## config.mk

```make
export PLATFORM = ihp-sg13g2
export DESIGN_NAME = div_seq
export DESIGN_NICKNAME = d
export VERILOG_FILES = /design/src/rtl/div_pkg.sv /design/src/rtl/div_step.sv /design/src/rtl/div_seq.sv
export SDC_FILE = /design/constraint.sdc
export NUM_CORES = 1
export LEC_CHECK = 0
export ABC_AREA = 1
export BUFFER_PORTS_ARGS = -buffer_cell sg13g2_buf_2
export CORE_ASPECT_RATIO = 1.75
export CORE_MARGIN = 20
export CORE_UTILIZATION = 40
export CTS_BUF_LIST = sg13g2_buf_16
export DETAILED_ROUTE_END_ITERATION = 8
export GPL_ROUTABILITY_DRIVEN = 0
export PLACE_DENSITY = 0.64
export SLEW_MARGIN = 0
export SYNTH_ARGS = -nofsm -noshare
export SYNTH_HDL_FRONTEND = slang
export SYNTH_SLANG_ARGS = --single-unit
```

## constraint.sdc

```tcl
create_clock -name clk -period 3 [get_ports clk]
set_input_delay 0.15 -clock clk [delete_from_list [all_inputs] [get_ports clk]]
set_output_delay 0.15 -clock clk [all_outputs]
set_load 0.1 [all_outputs]
```

## src/rtl/div_pkg.sv

```systemverilog
// Shared types and helpers for the sequential divider.
package div_pkg;

   typedef enum logic [1:0] {
      DIV  = 2'b00,
      DIVU = 2'b01,
      REM  = 2'b10,
      REMU = 2'b11
   } div_op_e;

   typedef enum logic [1:0] {
      IDLE,
      CALC,
      FIX,
      DONE
   } div_state_e;

   // DIV and REM interpret operands as two's complement.
   function automatic logic is_signed_op(input div_op_e op);
      return ~op[0];
   endfunction

   // REM and REMU return the remainder instead of the quotient.
   function automatic logic is_rem_op(input div_op_e op);
      return op[1];
   endfunction

endpackage

```

## src/rtl/div_step.sv

```systemverilog
// One restoring division iteration on magnitudes; purely combinational.
module div_step #(
   parameter int DATA_WIDTH = 32
) (
   input  logic [DATA_WIDTH-1:0] rem,
   input  logic [DATA_WIDTH-1:0] quo,
   input  logic [DATA_WIDTH-1:0] dabs,
   output logic [DATA_WIDTH-1:0] rem_next,
   output logic [DATA_WIDTH-1:0] quo_next
);

   logic [DATA_WIDTH:0] shifted;
   logic [DATA_WIDTH:0] trial;

   // The partial remainder is always below the divisor, so the shifted
   // value fits in W+1 bits and a non-negative trial fits back into W bits.
   assign shifted  = {rem, quo[DATA_WIDTH-1]};
   assign trial    = shifted - {1'b0, dabs};
   assign rem_next = trial[DATA_WIDTH] ? shifted[DATA_WIDTH-1:0] : trial[DATA_WIDTH-1:0];
   assign quo_next = {quo[DATA_WIDTH-2:0], ~trial[DATA_WIDTH]};

endmodule

```

## src/rtl/div_seq.sv

```systemverilog
// Iterative restoring divider (DIV/DIVU/REM/REMU) with valid/ready on both
// sides; divide-by-zero and signed overflow bypass the iteration.
module div_seq
   import div_pkg::*;
#(
   parameter int DATA_WIDTH = 32
) (
   input  logic                  clk,
   input  logic                  rst,
   input  logic                  in_valid,
   output logic                  in_ready,
   input  logic [DATA_WIDTH-1:0] dividend,
   input  logic [DATA_WIDTH-1:0] divisor,
   input  logic [1:0]            div_op,
   input  logic                  flush,
   output logic                  out_valid,
   input  logic                  out_ready,
   output logic [DATA_WIDTH-1:0] result
);

   localparam int CW = $clog2(DATA_WIDTH) + 1;

   div_state_e            state_reg, state_next;
   logic [CW-1:0]         count_reg;
   logic [DATA_WIDTH-1:0] rem_reg, quo_reg, dabs_reg, result_reg;
   logic                  neg_q_reg, neg_r_reg, rem_sel_reg, out_valid_reg;

   div_op_e               op_in;
   logic                  sgn_in, dvd_neg, dvs_neg, div_zero, ovf, special, accept;
   logic [DATA_WIDTH-1:0] dvd_abs, dvs_abs, special_res;
   logic [DATA_WIDTH-1:0] rem_step, quo_step, q_fix, r_fix;

   assign op_in    = div_op_e'(div_op);
   assign sgn_in   = is_signed_op(op_in);
   assign dvd_neg  = sgn_in & dividend[DATA_WIDTH-1];
   assign dvs_neg  = sgn_in & divisor[DATA_WIDTH-1];
   assign dvd_abs  = dvd_neg ? -dividend : dividend;
   assign dvs_abs  = dvs_neg ? -divisor : divisor;
   assign div_zero = (divisor == '0);
   assign ovf      = sgn_in && (dividend == {1'b1, {(DATA_WIDTH-1){1'b0}}}) && (divisor == '1);
   assign special  = div_zero | ovf;
   assign accept   = in_valid & in_ready & ~flush;

   // Results that are fixed by the operands alone and skip the iteration.
   always_comb begin
      special_res = '0;
      if (div_zero) begin
         special_res = is_rem_op(op_in) ? dividend : '1;
      end else if (ovf) begin
         special_res = is_rem_op(op_in) ? '0 : dividend;
      end
   end

   div_step #(.DATA_WIDTH(DATA_WIDTH)) u_step (
      .rem      (rem_reg),
      .quo      (quo_reg),
      .dabs     (dabs_reg),
      .rem_next (rem_step),
      .quo_next (quo_step)
   );

   assign q_fix = neg_q_reg ? -quo_reg : quo_reg;
   assign r_fix = neg_r_reg ? -rem_reg : rem_reg;

   // State register.
   always_ff @(posedge clk or posedge rst) begin
      if (rst) state_reg <= IDLE;
      else     state_reg <= state_next;
   end

   // Next-state decode; flush overrides every transition.
   always_comb begin
      state_next = state_reg;
      in_ready   = (state_reg == IDLE);
      if (flush) begin
         state_next = IDLE;
      end else begin
         case (state_reg)
            IDLE: if (accept) state_next = special ? DONE : CALC;
            CALC: if (count_reg == CW'(DATA_WIDTH-1)) state_next = FIX;
            FIX:  state_next = DONE;
            DONE: if (out_ready) state_next = IDLE;
            default: state_next = IDLE;
         endcase
      end
   end

   // Datapath: operand capture, iteration, sign fix-up and result hold.
   always_ff @(posedge clk or posedge rst) begin
      if (rst) begin
         count_reg     <= '0;
         rem_reg       <= '0;
         quo_reg       <= '0;
         dabs_reg      <= '0;
         result_reg    <= '0;
         neg_q_reg     <= 1'b0;
         neg_r_reg     <= 1'b0;
         rem_sel_reg   <= 1'b0;
         out_valid_reg <= 1'b0;
      end else begin
         out_valid_reg <= (state_next == DONE);
         if (flush) begin
            count_reg <= '0;
         end else begin
            case (state_reg)
               IDLE: if (accept) begin
                  rem_sel_reg <= is_rem_op(op_in);
                  neg_q_reg   <= dvd_neg ^ dvs_neg;
                  neg_r_reg   <= dvd_neg;
                  quo_reg     <= dvd_abs;
                  rem_reg     <= '0;
                  dabs_reg    <= dvs_abs;
                  count_reg   <= '0;
                  if (special) result_reg <= special_res;
               end
               CALC: begin
                  rem_reg   <= rem_step;
                  quo_reg   <= quo_step;
                  count_reg <= count_reg + 1'b1;
               end
               FIX: result_reg <= rem_sel_reg ? r_fix : q_fix;
               default: ;
            endcase
         end
      end
   end

   assign out_valid = out_valid_reg;
   assign result    = result_reg;

endmodule

```

# After elaboration in Yosys (flattened, before gate mapping)
# Cells that the tools add are included.
# W data, S select, Z words.
# op_classes
eq_ne	10
n_addsub	6
n_reduce_logical	11
mux	26
bitwise	9
# op_table
op	n
$mux W32	14
$pmux W32 S2	3
$neg A32 Y32	4
$eq A32 B32 Y1 const B	2
$sub A33 B32 Y33	1
$logic_not A32 Y1	1
$mux W6	2
$pmux W6 S2	1
$mux W2	5
$pmux W2 S4	1
$add A6 B1 Y6 const B	1
$eq A2 B2 Y1 const B	3
$eq A6 B5 Y1 const B	1
$reduce_and A3 Y1	2
$and A1 B1 Y1	4
$ne A2 B1 Y1 const B	2
$reduce_and A4 Y1	1
$reduce_bool A2 Y1	2
$ne A3 B1 Y1 const B	1
$not A1 Y1	3
$reduce_bool A3 Y1	1
$eq A2 B1 Y1 const B	1
$logic_and A1 B1 Y1	2
$logic_not A2 Y1	1
other kinds (3)	3
# word_totals
out_inout_bits	34
input_bits	71
reg_bits	140

# Logic depth before layout (Yosys ltp)
# Gate-level depths: netlist of the first run.
# logic_depth
ltp_word	9
depth_mapped	48
ltp_nobuf	46

# Modules after synthesis
# Synthesis of the first run repeated with hierarchy kept, for this count alone.
# hier_totals
hier_cells	1672
hier_area_um2	20509.3
# by_module_without_submodules
module	cells_per_inst	area_per_inst_um2	seq_area_each_um2	instances
div_seq	1289	16975.3	6858.4	1
div_step	383	3534.0	0.0	1

# Least setup slack after synthesis of the first run
# OpenSTA, ideal clock, no wires.
# synth_timing
path_type	input -> register
start	input port dividend[1]
end	register result_reg[12] (netlist: result[12])
setup_ns	0.127
path_buffers	2
cell_stages	46
t_required_ns	2.873
setup_slack_ns	-0.186
arrival_time_ns	3.059
path_cell_list	inv_1 -> nand3_1 -> or2_1 -> nor2_2 -> inv_4 -> nor3_2 -> nand3b_1 -> nor2_1 -> inv_1 -> nor2_1 -> inv_2 -> nor2_2 -> nand2b_2 -> nor2_2 -> inv_1 -> nor2_1 -> inv_1 -> nor2_2 -> (+10 left out) -> inv_2 -> nor2_1 -> inv_1 -> nor2_2 -> inv_2 -> nor2_1 -> nand2b_1 -> nor2_2 -> inv_2 -> nor3_2 -> nand2_2 -> nor4_1 -> nor2_2 -> nand2_2 -> nand2_2 -> buf_8 -> buf_8 -> mux2_2
# synth_via
elab_chain_len	8
# synth_rtl
item	line_no	rtl
from (decl)	div_seq.sv:12	input logic [DATA_WIDTH-1:0] dividend,
$eq A32 B32 Y1 *	div_seq.sv:40	assign ovf = sgn_in && (dividend == {1'b1, {(DATA_WIDTH-1){1'b0}}}) && (divisor == '1);
$logic_and A1 B1 Y1 * (2 in a row)	div_seq.sv:40	
$mux W32	div_seq.sv:49	end else if (ovf) begin
$mux W32	div_seq.sv:47	if (div_zero) begin
$mux W32	div_seq.sv:114	if (special) result_reg <= special_res;
$mux W32	div_seq.sv:106	IDLE: if (accept) begin
$pmux W32 S2	div_seq.sv:105	case (state_reg)
to (signal assigned)	div_seq.sv:114	
to (signal assigned)	div_seq.sv:121	FIX: result_reg <= rem_sel_reg ? r_fix : q_fix;
to (decl)	div_seq.sv:25	logic [DATA_WIDTH-1:0] rem_reg, quo_reg, dabs_reg, result_reg;
# Every way passes the cells marked *; elsewhere a longest branch is shown, timed or not. The select of a mux whose other input is x is not followed.
# A chain may end at the register's enable or synchronous reset.

# Worst setup path after layout of the first run
# layout_timing
start	input port dividend[2]
end	register quo_reg[12]
# layout_via
elab_chain_len	4
# layout_rtl
item	line_no	rtl
$neg A32 Y32	div_seq.sv:37	assign dvd_abs = dvd_neg ? -dividend : dividend;
$mux W32	div_seq.sv:37	
$mux W32	div_seq.sv:106	
$pmux W32 S2	div_seq.sv:105	
to (signal assigned)	div_seq.sv:110	quo_reg <= dvd_abs;
to (signal assigned)	div_seq.sv:118	quo_reg <= quo_step;
to (decl)	div_seq.sv:25	
# Every way passes these cells. The select of a mux whose other input is x is not followed.

==> results of run 1 <==
what timing repair did:
| item | 4_1_cts | 5_1_grt |
|---|---|---|
| endpoints found under the setup margin | 64 | 71 |
| pin swaps | 2 | 32 |
| hold endpoints to repair | 2 | 0 |
| hold buffers | 1 | 0 |
| resized for setup | 23 | 77 |
| setup buffers | 1 | 61 |
worst max-delay path: cells and delay by family:
family                 cells  cell delay (ns)
XOR/XNOR                   1             0.12
buffers and inverters     36             2.27
AO/OA/AOI/OAI              2             0.15
AND/OR/NAND/NOR            9             0.78
through the flow:
| stage | setup WS [ns] | hold WS (ns) |
|---|---|---|
| after global placement | -0.389 | 0.286 |
| after detailed placement | -0.468 | 0.286 |
| after CTS | -0.126 | 0.0311 |
| after global routing | -0.528 | 0.0402 |
| after floorplan | -0.0302 | 0.253 |
| final | -0.301 | 0.0666 |
final timing paths:
path | endpoint | slack (ns) | cells after the start
max | quo_reg[12] | -0.30 | 48
min | dabs_reg[31] | 0.07 | 3
max reg2reg | result[31] | -0.17 | 37
min reg2reg | count_reg[5] | 0.29 | 2
max in group asynchronous | quo_reg[6] | 1.91 | 5
min in group asynchronous | dabs_reg[9] | 0.45 | 3
layout make-up:
class | instances | area [um^2] | area share, %
Multi-Input combinational cell | 1152 | 11200 | 43.7
Inverter | 167 | 1070 | 4.18
Sequential cell | 140 | 6870 | 26.7
Clock buffer | 49 | 2220 | 8.65
Clock inverter | 12 | 65.3 | 0.254
Timing Repair Buffer | 482 | 4230 | 16.5
cell families (layout without fill, tap and decap cells):
family                 after synthesis  in the layout  synth area share, %
AND/OR/NAND/NOR                    630            630                 27.0
buffers and inverters              257            710                 11.2
XOR/XNOR                            74             74                 5.36
flip-flops                         140            140                 34.2
multiplexers                        23             23                 2.25
AO/OA/AOI/OAI                      425            425                 20.0
per-layer routing:
layer   vias up  GRT usage, %  routed length, um
Metal1     6172             -                  -
Metal4        4         0.571               3350
Metal3      435          12.5              18500
Metal5        -             0                 19
Metal2     5294          23.6              25400
synth_stat cells (16+ instances only):
| library cell | count | share of area, % |
|---|---|---|
| sg13g2_a21o_1 | 19 | 1.2 |
| sg13g2_a21oi_1 | 153 | 6.9 |
| sg13g2_a22oi_1 | 17 | 0.92 |
| sg13g2_buf_1 | 55 | 2.0 |
| sg13g2_buf_8 | 32 | 3.8 |
| sg13g2_dfrbpq_1 | 140 | 34 |
| sg13g2_inv_1 | 125 | 3.4 |
| sg13g2_inv_2 | 34 | 1.2 |
| sg13g2_mux2_2 | 19 | 1.9 |
| sg13g2_nand2_1 | 199 | 7.2 |
| sg13g2_nand2b_1 | 33 | 1.5 |
| sg13g2_nand3_1 | 134 | 6.1 |
| sg13g2_nand3b_1 | 33 | 2.1 |
| sg13g2_nor2_1 | 129 | 4.7 |
| sg13g2_nor2_2 | 43 | 2.3 |
| sg13g2_nor3_1 | 16 | 0.72 |
| sg13g2_o21ai_1 | 228 | 10 |
| sg13g2_xnor2_1 | 57 | 4.1 |
| sg13g2_xor2_1 | 17 | 1.2 |
where the power goes:
group / switching (mW) / internal, mW / total [mW]
Combinational: 1.36 / 1.02 / 2.38
Sequential: 0.219 / 2.94 / 3.16
Clock: 0.830 / 2.37 / 3.21
Total: 2.41 / 6.34 / 8.75
==> results.yml, run 1 <==
logic_synthesis:
  synth.net_count: 1620
  syn-mean-instance-area_um2: 12.9
  seq_area_frac_synth_pct: 34.2
  yosysUniqueCellTypes: 34
  synth_area_um2: 20000
  synth-seq-cells: 140
  synth.yosys.warnings: 1
  post_synth_inst_count: 1549
  ys.flop_type: "sg13g2_dfrbpq_1"
worst_hold_path:
  min-delay-start: "divisor[31]"
  hp-class: "primary input to flip-flop"
route:
  antenna_violating_nets_post_route: 0
  detail_route.wirelength_um: 47300
  route.detailed.wl_per_inst_um: 23.6
  via_per_inst: 5.95
  drt_iter0_markers: 784
  first_pass_iters: 5
  remaining_drc_errors: 0
  route.vias.total: 11900
global_route:
  antenna_found_initial: 0
  number_of_global_route_vias_before_repair: 11100
  grt_overall_usage_pct: 8.82
  globalRoute.totalOverflow: 0
  maximum_number_of_pins_on_one_net_before_global_route_repair: 17
  global_route_wire_length_before_repair_um: 72100
sta:
  slew_violations: 0
  tightest_pin_transition_ns: 0.509
  hold_viol: 0
  grt_setup_unrepaired: "yes"
  setup-tns-final_ns: -9.05
  final-setup-viol-count: 67
  finClkSkew_ns: 0.0109
  achievable-frequency_mhz: 303
  finalCriticalPeriod_ns: 3.30
  pins_over_their_fanout_limit: 1
  post-route-period-util_pct: 110
  final_critical_path_setup_slack_ns: -0.301
  slew_headroom_pct: 79.7
cts:
  clock_latency_ns: 0.29
  clk_root_buf: "sg13g2_buf_16"
  cts_made_buffers: 49
  largest_buffer_count_on_any_clock_path: 3
  path_clk_slew_ns: 0.02
  cts.sinks: 140
  h-tree-depth: 5
  cts_tree: "built"
worst_setup_path:
  critical-path-top-cell-by-count: "sg13g2_buf_1"
  crit_path_start_kind: "primary input"
  worstPathMaxFanout: 2
  cp_startpoint: "dividend[2]"
  critical-path-max-stage-delay_ns: 0.15
  slowest_stage: "sg13g2_or2_1"
  crit_path_capture_type: "flip-flop"
  worstPathArrival_ns: 3.47
  worst_r2r_startpoint: "quo_reg[1]"
  required_ns: 3.17
  worstSetupPathType: "primary input to flip-flop"
power:
  cellLeakagePower_nw: 1630
  total_power_mw: 8.75
  max_rail_drop_vdd_mv: 8.82
  power_density_nw_per_um2: 341
run_status:
  failing_checks: "fanout limit, setup timing"
  run_status: "finished with violations"
floorplanning:
  fp.coreArea_um2: 49200
  floorplan.die_area_um2: 70300
  rows: 77
  taps: 0
  io_pins: 105
  die-height_um: 336
  floorplan.die.width_um: 209
  floorplan.initialDensity_pct: 40.7
final_layout:
  syn_to_final_growth_pct: 28.2
  final.fill_count: 2920
  commonest_cells_after_routing_fill_and_taps_aside: "sg13g2_buf_1, sg13g2_o21ai_1, sg13g2_a21oi_1"
  instances_no_fill: 2002
  finalInstanceArea_um2: 25700
  num_antenna_cells: 0
  fin_nets: 2063
  drive_above_1_share_pct: 19.7
  mostFrequentLayoutCell: "sg13g2_buf_1"
  final_core_utilization_pct: 52.2
placement:
  place.detailed.instances: 1879
  dpl-instance-area_um2: 22400
  dp_hpwl_um: 37900
  place.port_buffers: 104
job:
  max_cap_violations: 0
Note: power is estimated with default switching activity, not from simulation.
==> run 2, diff against run 1 <==
--- a/config.mk
+++ b/config.mk
@@ -13,7 +13,8 @@
 export CTS_BUF_LIST = sg13g2_buf_16
 export DETAILED_ROUTE_END_ITERATION = 8
 export GPL_ROUTABILITY_DRIVEN = 0
-export PLACE_DENSITY = 0.64
+export MAX_ROUTING_LAYER = Metal4
+export PLACE_DENSITY = 0.61
 export SLEW_MARGIN = 0
 export SYNTH_ARGS = -nofsm -noshare
 export SYNTH_HDL_FRONTEND = slang
==> constraint.sdc (replaced) <==
create_clock -name clk -period 3.9 [get_ports clk]
set_input_delay 0.195 -clock clk [delete_from_list [all_inputs] [get_ports clk]]
set_output_delay 0.195 -clock clk [all_outputs]
set_load 0.1 [all_outputs]
==> run 2 against run 1 <==
The run ends with fanout limit unresolved. Sequential cell count unchanged. Register-to-register slack improved by 0.51 ns. Cell area shrank 9.9%. Clock power down 23%. Sequential share of layout area grew 2.9 points. Final cell count fell by 12%. Via count fell by 8.4%. Critical path type unchanged. Critical endpoint is now result[1].
==> results.yml, run 2 (synthesis results as in run 1) <==
route:
  wirelength_metal2_um: 24900
  first_pass_iters: 5
  detail_route.wirelength_um: 45300
  drt_iter0_markers: 610
  metal3WireLength_um: 18300
  route.vias.total: 10900
  remaining_drc_errors: 0
  route.detailed.wl_per_inst_um: 25.7
  via_per_inst: 6.19
  wl_metal4_um: 2120
  antenna_violating_nets_post_route: 0
  top_signal_layer_used: "Metal4"
worst_setup_path:
  critical-path-max-stage-delay_ns: 0.18
  worstPathMaxFanout: 8
  slowest_stage: "sg13g2_buf_1"
  cpLargestDelayFamily: "simple AND/OR/NAND/NOR gates"
  regToRegEndpoint: "result[31]"
  worst_r2r_startpoint: "quo_reg[1]"
  crit_path_start_kind: "primary input"
  r2r.worst_path.cells: 37
  worstSetupPathType: "primary input to flip-flop"
  worstPathArrival_ns: 3.75
  required_ns: 4.07
  crit_path_capture_type: "flip-flop"
  worst-path-buf-inv: 15
  reg2reg_setup_slack_ns: 0.34
  critical-path-top-cell-by-count: "sg13g2_nor2_2"
sta:
  achievable-frequency_mhz: 280
  setup-tns-final_ns: 0
  slew_headroom_pct: 84.0
  pins_over_their_fanout_limit: 1
  grt_setup_unrepaired: "yes"
  final-setup-viol-count: 0
  finClkSkew_ns: 0.00784
  finalCriticalPeriod_ns: 3.57
  slew_violations: 0
  hold_viol: 0
  hold-worst-slack_ns: 0.0734
  post-route-period-util_pct: 91.6
  tightest_pin_transition_ns: 0.401
global_route:
  antenna_found_initial: 0
  number_of_global_route_vias_before_repair: 10400
  grt_overall_usage_pct: 11.9
  global_route_wire_length_before_repair_um: 69400
  maximum_number_of_pins_on_one_net_before_global_route_repair: 17
  globalRoute.totalOverflow: 0
placement:
  place.detailed.instances: 1691
  dpl-instance-area_um2: 20700
  place.port_buffers: 104
  dp_hpwl_um: 37200
floorplanning:
  taps: 0
  floorplan.die_area_um2: 70300
  rows: 77
  floorplan.initialDensity_pct: 40.7
  io_pins: 105
  floorplan.die.width_um: 209
  fp.coreArea_um2: 49200
  die-height_um: 336
power:
  internal_power_component_mw: 4.63
  max_rail_drop_vdd_mv: 5.98
  cellLeakagePower_nw: 1760
  pwr-share-seq_pct: 38.3
  clkPwrFrac_pct: 38.6
  power_switching_mw: 1.73
  comb_power_share_pct: 23.1
  p_sw_share_pct: 27.2
  power_density_nw_per_um2: 275
cts:
  clock_latency_ns: 0.30
  cts_tree: "built"
  clk_root_buf: "sg13g2_buf_16"
  h-tree-depth: 5
  cts.sinks: 140
  largest_buffer_count_on_any_clock_path: 3
  path_clk_slew_ns: 0.02
  cts_made_buffers: 49
  cts_hold_buf: 0
final_layout:
  drive_above_1_share_pct: 17.1
  num_antenna_cells: 0
  fin_nets: 1822
  finalInstanceArea_um2: 23100
  mostFrequentLayoutCell: "sg13g2_o21ai_1"
  syn_to_final_growth_pct: 15.4
  instances_no_fill: 1761
  commonest_cells_after_routing_fill_and_taps_aside: "sg13g2_o21ai_1, sg13g2_nand2_1, sg13g2_a21oi_1"
run_status:
  run_status: "finished with violations"
  failing_checks: "fanout limit"
worst_hold_path:
  worst_hold_path.num_cells: 2
  min-delay-start: "flush"
  hold_path_end: "state_reg[1]"
  hp-class: "primary input to flip-flop"
job:
  max_cap_violations: 0
==> run 2: changes by cell type in the layout (fill, tap and decap cells not counted), sizes merged <==
cell         delta
dlygate4sd3     -1
buf           -240
==> run 2: power by group through the flow <==
stage,logic [mW],registers [mW],clock network (mW)
2_1_floorplan,1.14,2.50,0
3_3_place_gp,1.42,2.44,0
3_5_place_dp,1.44,2.45,0
4_1_cts,1.45,2.44,2.47
5_1_grt,1.65,2.47,2.54
6_report,1.47,2.44,2.46
==> run 2: layout make-up <==
cell class	instances	area [um^2]
Fill cell	3041	26000
Multi-Input combinational cell	1152	11000
Sequential cell	140	6860
Clock buffer	49	2220
Timing Repair Buffer	241	1960
Inverter	167	1040
Clock inverter	12	65.3
==> run 2: through the flow <==
stage	setup WS (ns)	power (mW)	util (%)
finish	0.326	6.37	47.0
global route	-0.0165	6.66	47.0
CTS	0.243	6.36	46.8
detailed placement	0.0106	3.89	42.1
global placement	0.108	3.86	42.1
floorplan	0.669	3.64	-
==> run 2: timing repair <==
action / in CTS / in global routing
setup endpoints to repair: 0 / 51
resized for setup: 0 / 17
setup buffers: 0 / 9
==> run 2: how the worst max path moves through the flow <==
| stage | startpoint | end | depth (start not counted) |
|---|---|---|---|
| after floorplan | dividend[1] | result[12] | 46 |
| after global placement | dividend[1] | result[4] | 47 |
| after detailed placement | dividend[1] | result[1] | 47 |
| final | dividend[0] | result[1] | 47 |
| after global routing | rem_reg[0] | rem_reg[0] | 41 |
| after CTS | rem_reg[0] | rem_reg[6] | 40 |
==> run 2: layer usage <==
metal	global-route usage [%]	up-vias
Metal5	-	-
Metal4	0.158	0
Metal3	12.2	340
Metal2	23.1	4882
Metal1	-	5681
==> run 3, diff against run 2 <==
--- a/config.mk
+++ b/config.mk
@@ -15,6 +15,7 @@
 export GPL_ROUTABILITY_DRIVEN = 0
 export MAX_ROUTING_LAYER = Metal4
 export PLACE_DENSITY = 0.61
+export RECOVER_POWER = 50
 export SLEW_MARGIN = 0
 export SYNTH_ARGS = -nofsm -noshare
 export SYNTH_HDL_FRONTEND = slang
==> run 3 against run 2 <==
The flow still finishes with violations (fanout limit). Via count about the same. Cell area is 0.26% lower. Hold slack about the same. Non-clock buffer count did not move. Clock skew barely moved. Fmax is 0.27% lower. Register-to-register slack lost 0.02 ns. Combinational power barely moved. Clock power about the same. Die area stayed put. Count of clock-buffer cells in the layout is the same. Final cell count did not move. Largest cell class unchanged.
==> results.yml, run 3 (synthesis results as in run 1) <==
cts:
  path_clk_slew_ns: 0.02
  clk_root_buf: "sg13g2_buf_16"
  cts_tree: "built"
  cts.sinks: 140
  cts_made_buffers: 49
  largest_buffer_count_on_any_clock_path: 3
  clock_latency_ns: 0.29
  h-tree-depth: 5
worst_setup_path:
  critical-path-max-stage-delay_ns: 0.19
  crit_path_capture_type: "flip-flop"
  r2r.worst_path.cells: 37
  worstPathArrival_ns: 3.76
  worstSetupPathType: "flip-flop to flip-flop"
  regToRegEndpoint: "result[31]"
  worst-path-buf-inv: 8
  slowest_stage: "sg13g2_dfrbpq_1"
  worst_setup_path_endpoint: "result[31]"
  cpLargestDelayFamily: "simple AND/OR/NAND/NOR gates"
  critical-path-top-cell-by-count: "sg13g2_nor2_2"
  crit_path_start_kind: "flip-flop"
  worst_r2r_startpoint: "quo_reg[1]"
  required_ns: 4.07
  cp_startpoint: "quo_reg[1]"
  reg2reg_setup_slack_ns: 0.32
  worstPathMaxFanout: 4
  critical_path_depth_in_cells: 37
power:
  pwr-share-seq_pct: 38.3
  p_sw_share_pct: 27.2
  internal_power_component_mw: 4.63
  comb_power_share_pct: 23.1
  cellLeakagePower_nw: 1760
  max_rail_drop_vdd_mv: 5.99
  clkPwrFrac_pct: 38.6
  power_switching_mw: 1.73
  power_density_nw_per_um2: 276
sta:
  grt_setup_unrepaired: "yes"
  hold_viol: 0
  finClkSkew_ns: 0.00747
  slew_violations: 0
  post-route-period-util_pct: 91.9
  final-setup-viol-count: 0
  finalCriticalPeriod_ns: 3.58
  slew_headroom_pct: 82.8
  achievable-frequency_mhz: 279
  pins_over_their_fanout_limit: 1
  tightest_pin_transition_ns: 0.431
final_layout:
  drive_above_1_share_pct: 15.3
  num_antenna_cells: 0
  final.fill_count: 3050
  instances_no_fill: 1761
  syn_to_final_growth_pct: 15.1
  fin_nets: 1822
  mostFrequentLayoutCell: "sg13g2_o21ai_1"
  commonest_cells_after_routing_fill_and_taps_aside: "sg13g2_o21ai_1, sg13g2_nand2_1, sg13g2_buf_1"
  final_core_utilization_pct: 46.9
job:
  max_cap_violations: 0
global_route:
  antenna_found_initial: 0
  grt_overall_usage_pct: 11.9
  number_of_global_route_vias_before_repair: 10400
  globalRoute.totalOverflow: 0
  maximum_number_of_pins_on_one_net_before_global_route_repair: 17
  global_route_wire_length_before_repair_um: 69400
floorplanning:
  io_pins: 105
  die-height_um: 336
  floorplan.die.width_um: 209
  floorplan.initialDensity_pct: 40.7
  taps: 0
  rows: 77
  fp.coreArea_um2: 49200
  floorplan.die_area_um2: 70300
route:
  via_per_inst: 6.19
  antenna_violating_nets_post_route: 0
  detail_route.wirelength_um: 45400
  first_pass_iters: 5
  route.detailed.wl_per_inst_um: 25.8
  drt_iter0_markers: 584
  remaining_drc_errors: 0
  route.vias.total: 10900
worst_hold_path:
  hp-class: "primary input to flip-flop"
placement:
  place.detailed.instances: 1691
  place.port_buffers: 104
  dp_hpwl_um: 37200
run_status:
  failing_checks: "fanout limit"
  run_status: "finished with violations"
[run 3: cell types whose count changed in the layout (fill, tap and decap cells not counted)]
cell / before / now
sg13g2_buf_1: 129 / 162
sg13g2_buf_2: 110 / 77
[run 3: what timing repair did]
item | 4_1_cts | 5_1_grt
endpoints found under the setup margin | 0 | 51
setup buffers | 0 | 9
hold buffers | 0 | 0
gates resized for setup | 0 | 17
[run 3: power groups by stage]
stage | clock (mW) | combinational, mW | sequential (mW)
floorplan | 0 | 1.14 | 2.50
global placement | 0 | 1.42 | 2.44
detailed placement | 0 | 1.44 | 2.45
CTS | 2.47 | 1.45 | 2.44
global route | 2.54 | 1.64 | 2.47
finish | 2.46 | 1.47 | 2.44
[run 3: worst min path at each step]
stage | from | to | slack [ns] | cells past startpoint
floorplan | count_reg[5] | count_reg[5] | 0.27 | 2
finish | flush | state_reg[1] | 0.07 | 2
CTS | flush | state_reg[1] | 0.02 | 2
global route | flush | state_reg[1] | 0.02 | 2
global placement | count_reg[5] | count_reg[5] | 0.28 | 2
detailed placement | count_reg[4] | count_reg[4] | 0.29 | 2
[run 3: worst reg2reg max path: cells and delay by family (launching register included)]
family,cells,stage delay (ns)
mux,1,0.10
compound gates,4,0.38
flops,1,0.19
simple gates,24,2.43
buf+inv,8,0.34
[run 3: per-layer routing]
layer   GRT usage [%]  wire length [um]
Metal5              -                 0
Metal4          0.158              2270
Metal3           12.2             18300
Metal2           23.1             24800
[run 3: area by class of cell]
| class | instances | area, um^2 | share of cell area [%] |
|---|---|---|---|
| Sequential cell | 140 | 6860 | 29.7 |
| Inverter | 167 | 1040 | 4.52 |
| Multi-Input combinational cell | 1152 | 11000 | 47.6 |
| Clock inverter | 12 | 65.3 | 0.283 |
| Clock buffer | 49 | 2220 | 9.63 |
| Timing Repair Buffer | 241 | 1900 | 8.25 |
[run 3: per-stage QoR]
| stage | hold slack (ns) | TNS [ns] | worst slack, ns | instance area [um^2] | total power [mW] |
|---|---|---|---|---|---|
| floorplan | 0.268 | 0 | 0.669 | 20000 | 3.64 |
| global placement | 0.281 | 0 | 0.108 | 20700 | 3.86 |
| detailed placement | 0.286 | 0 | 0.0106 | 20700 | 3.89 |
| CTS | 0.0184 | 0 | 0.243 | 23000 | 6.36 |
| global route | 0.0184 | -0.104 | -0.0165 | 23100 | 6.65 |
| finish | 0.0733 | 0 | 0.316 | 23100 | 6.36 |
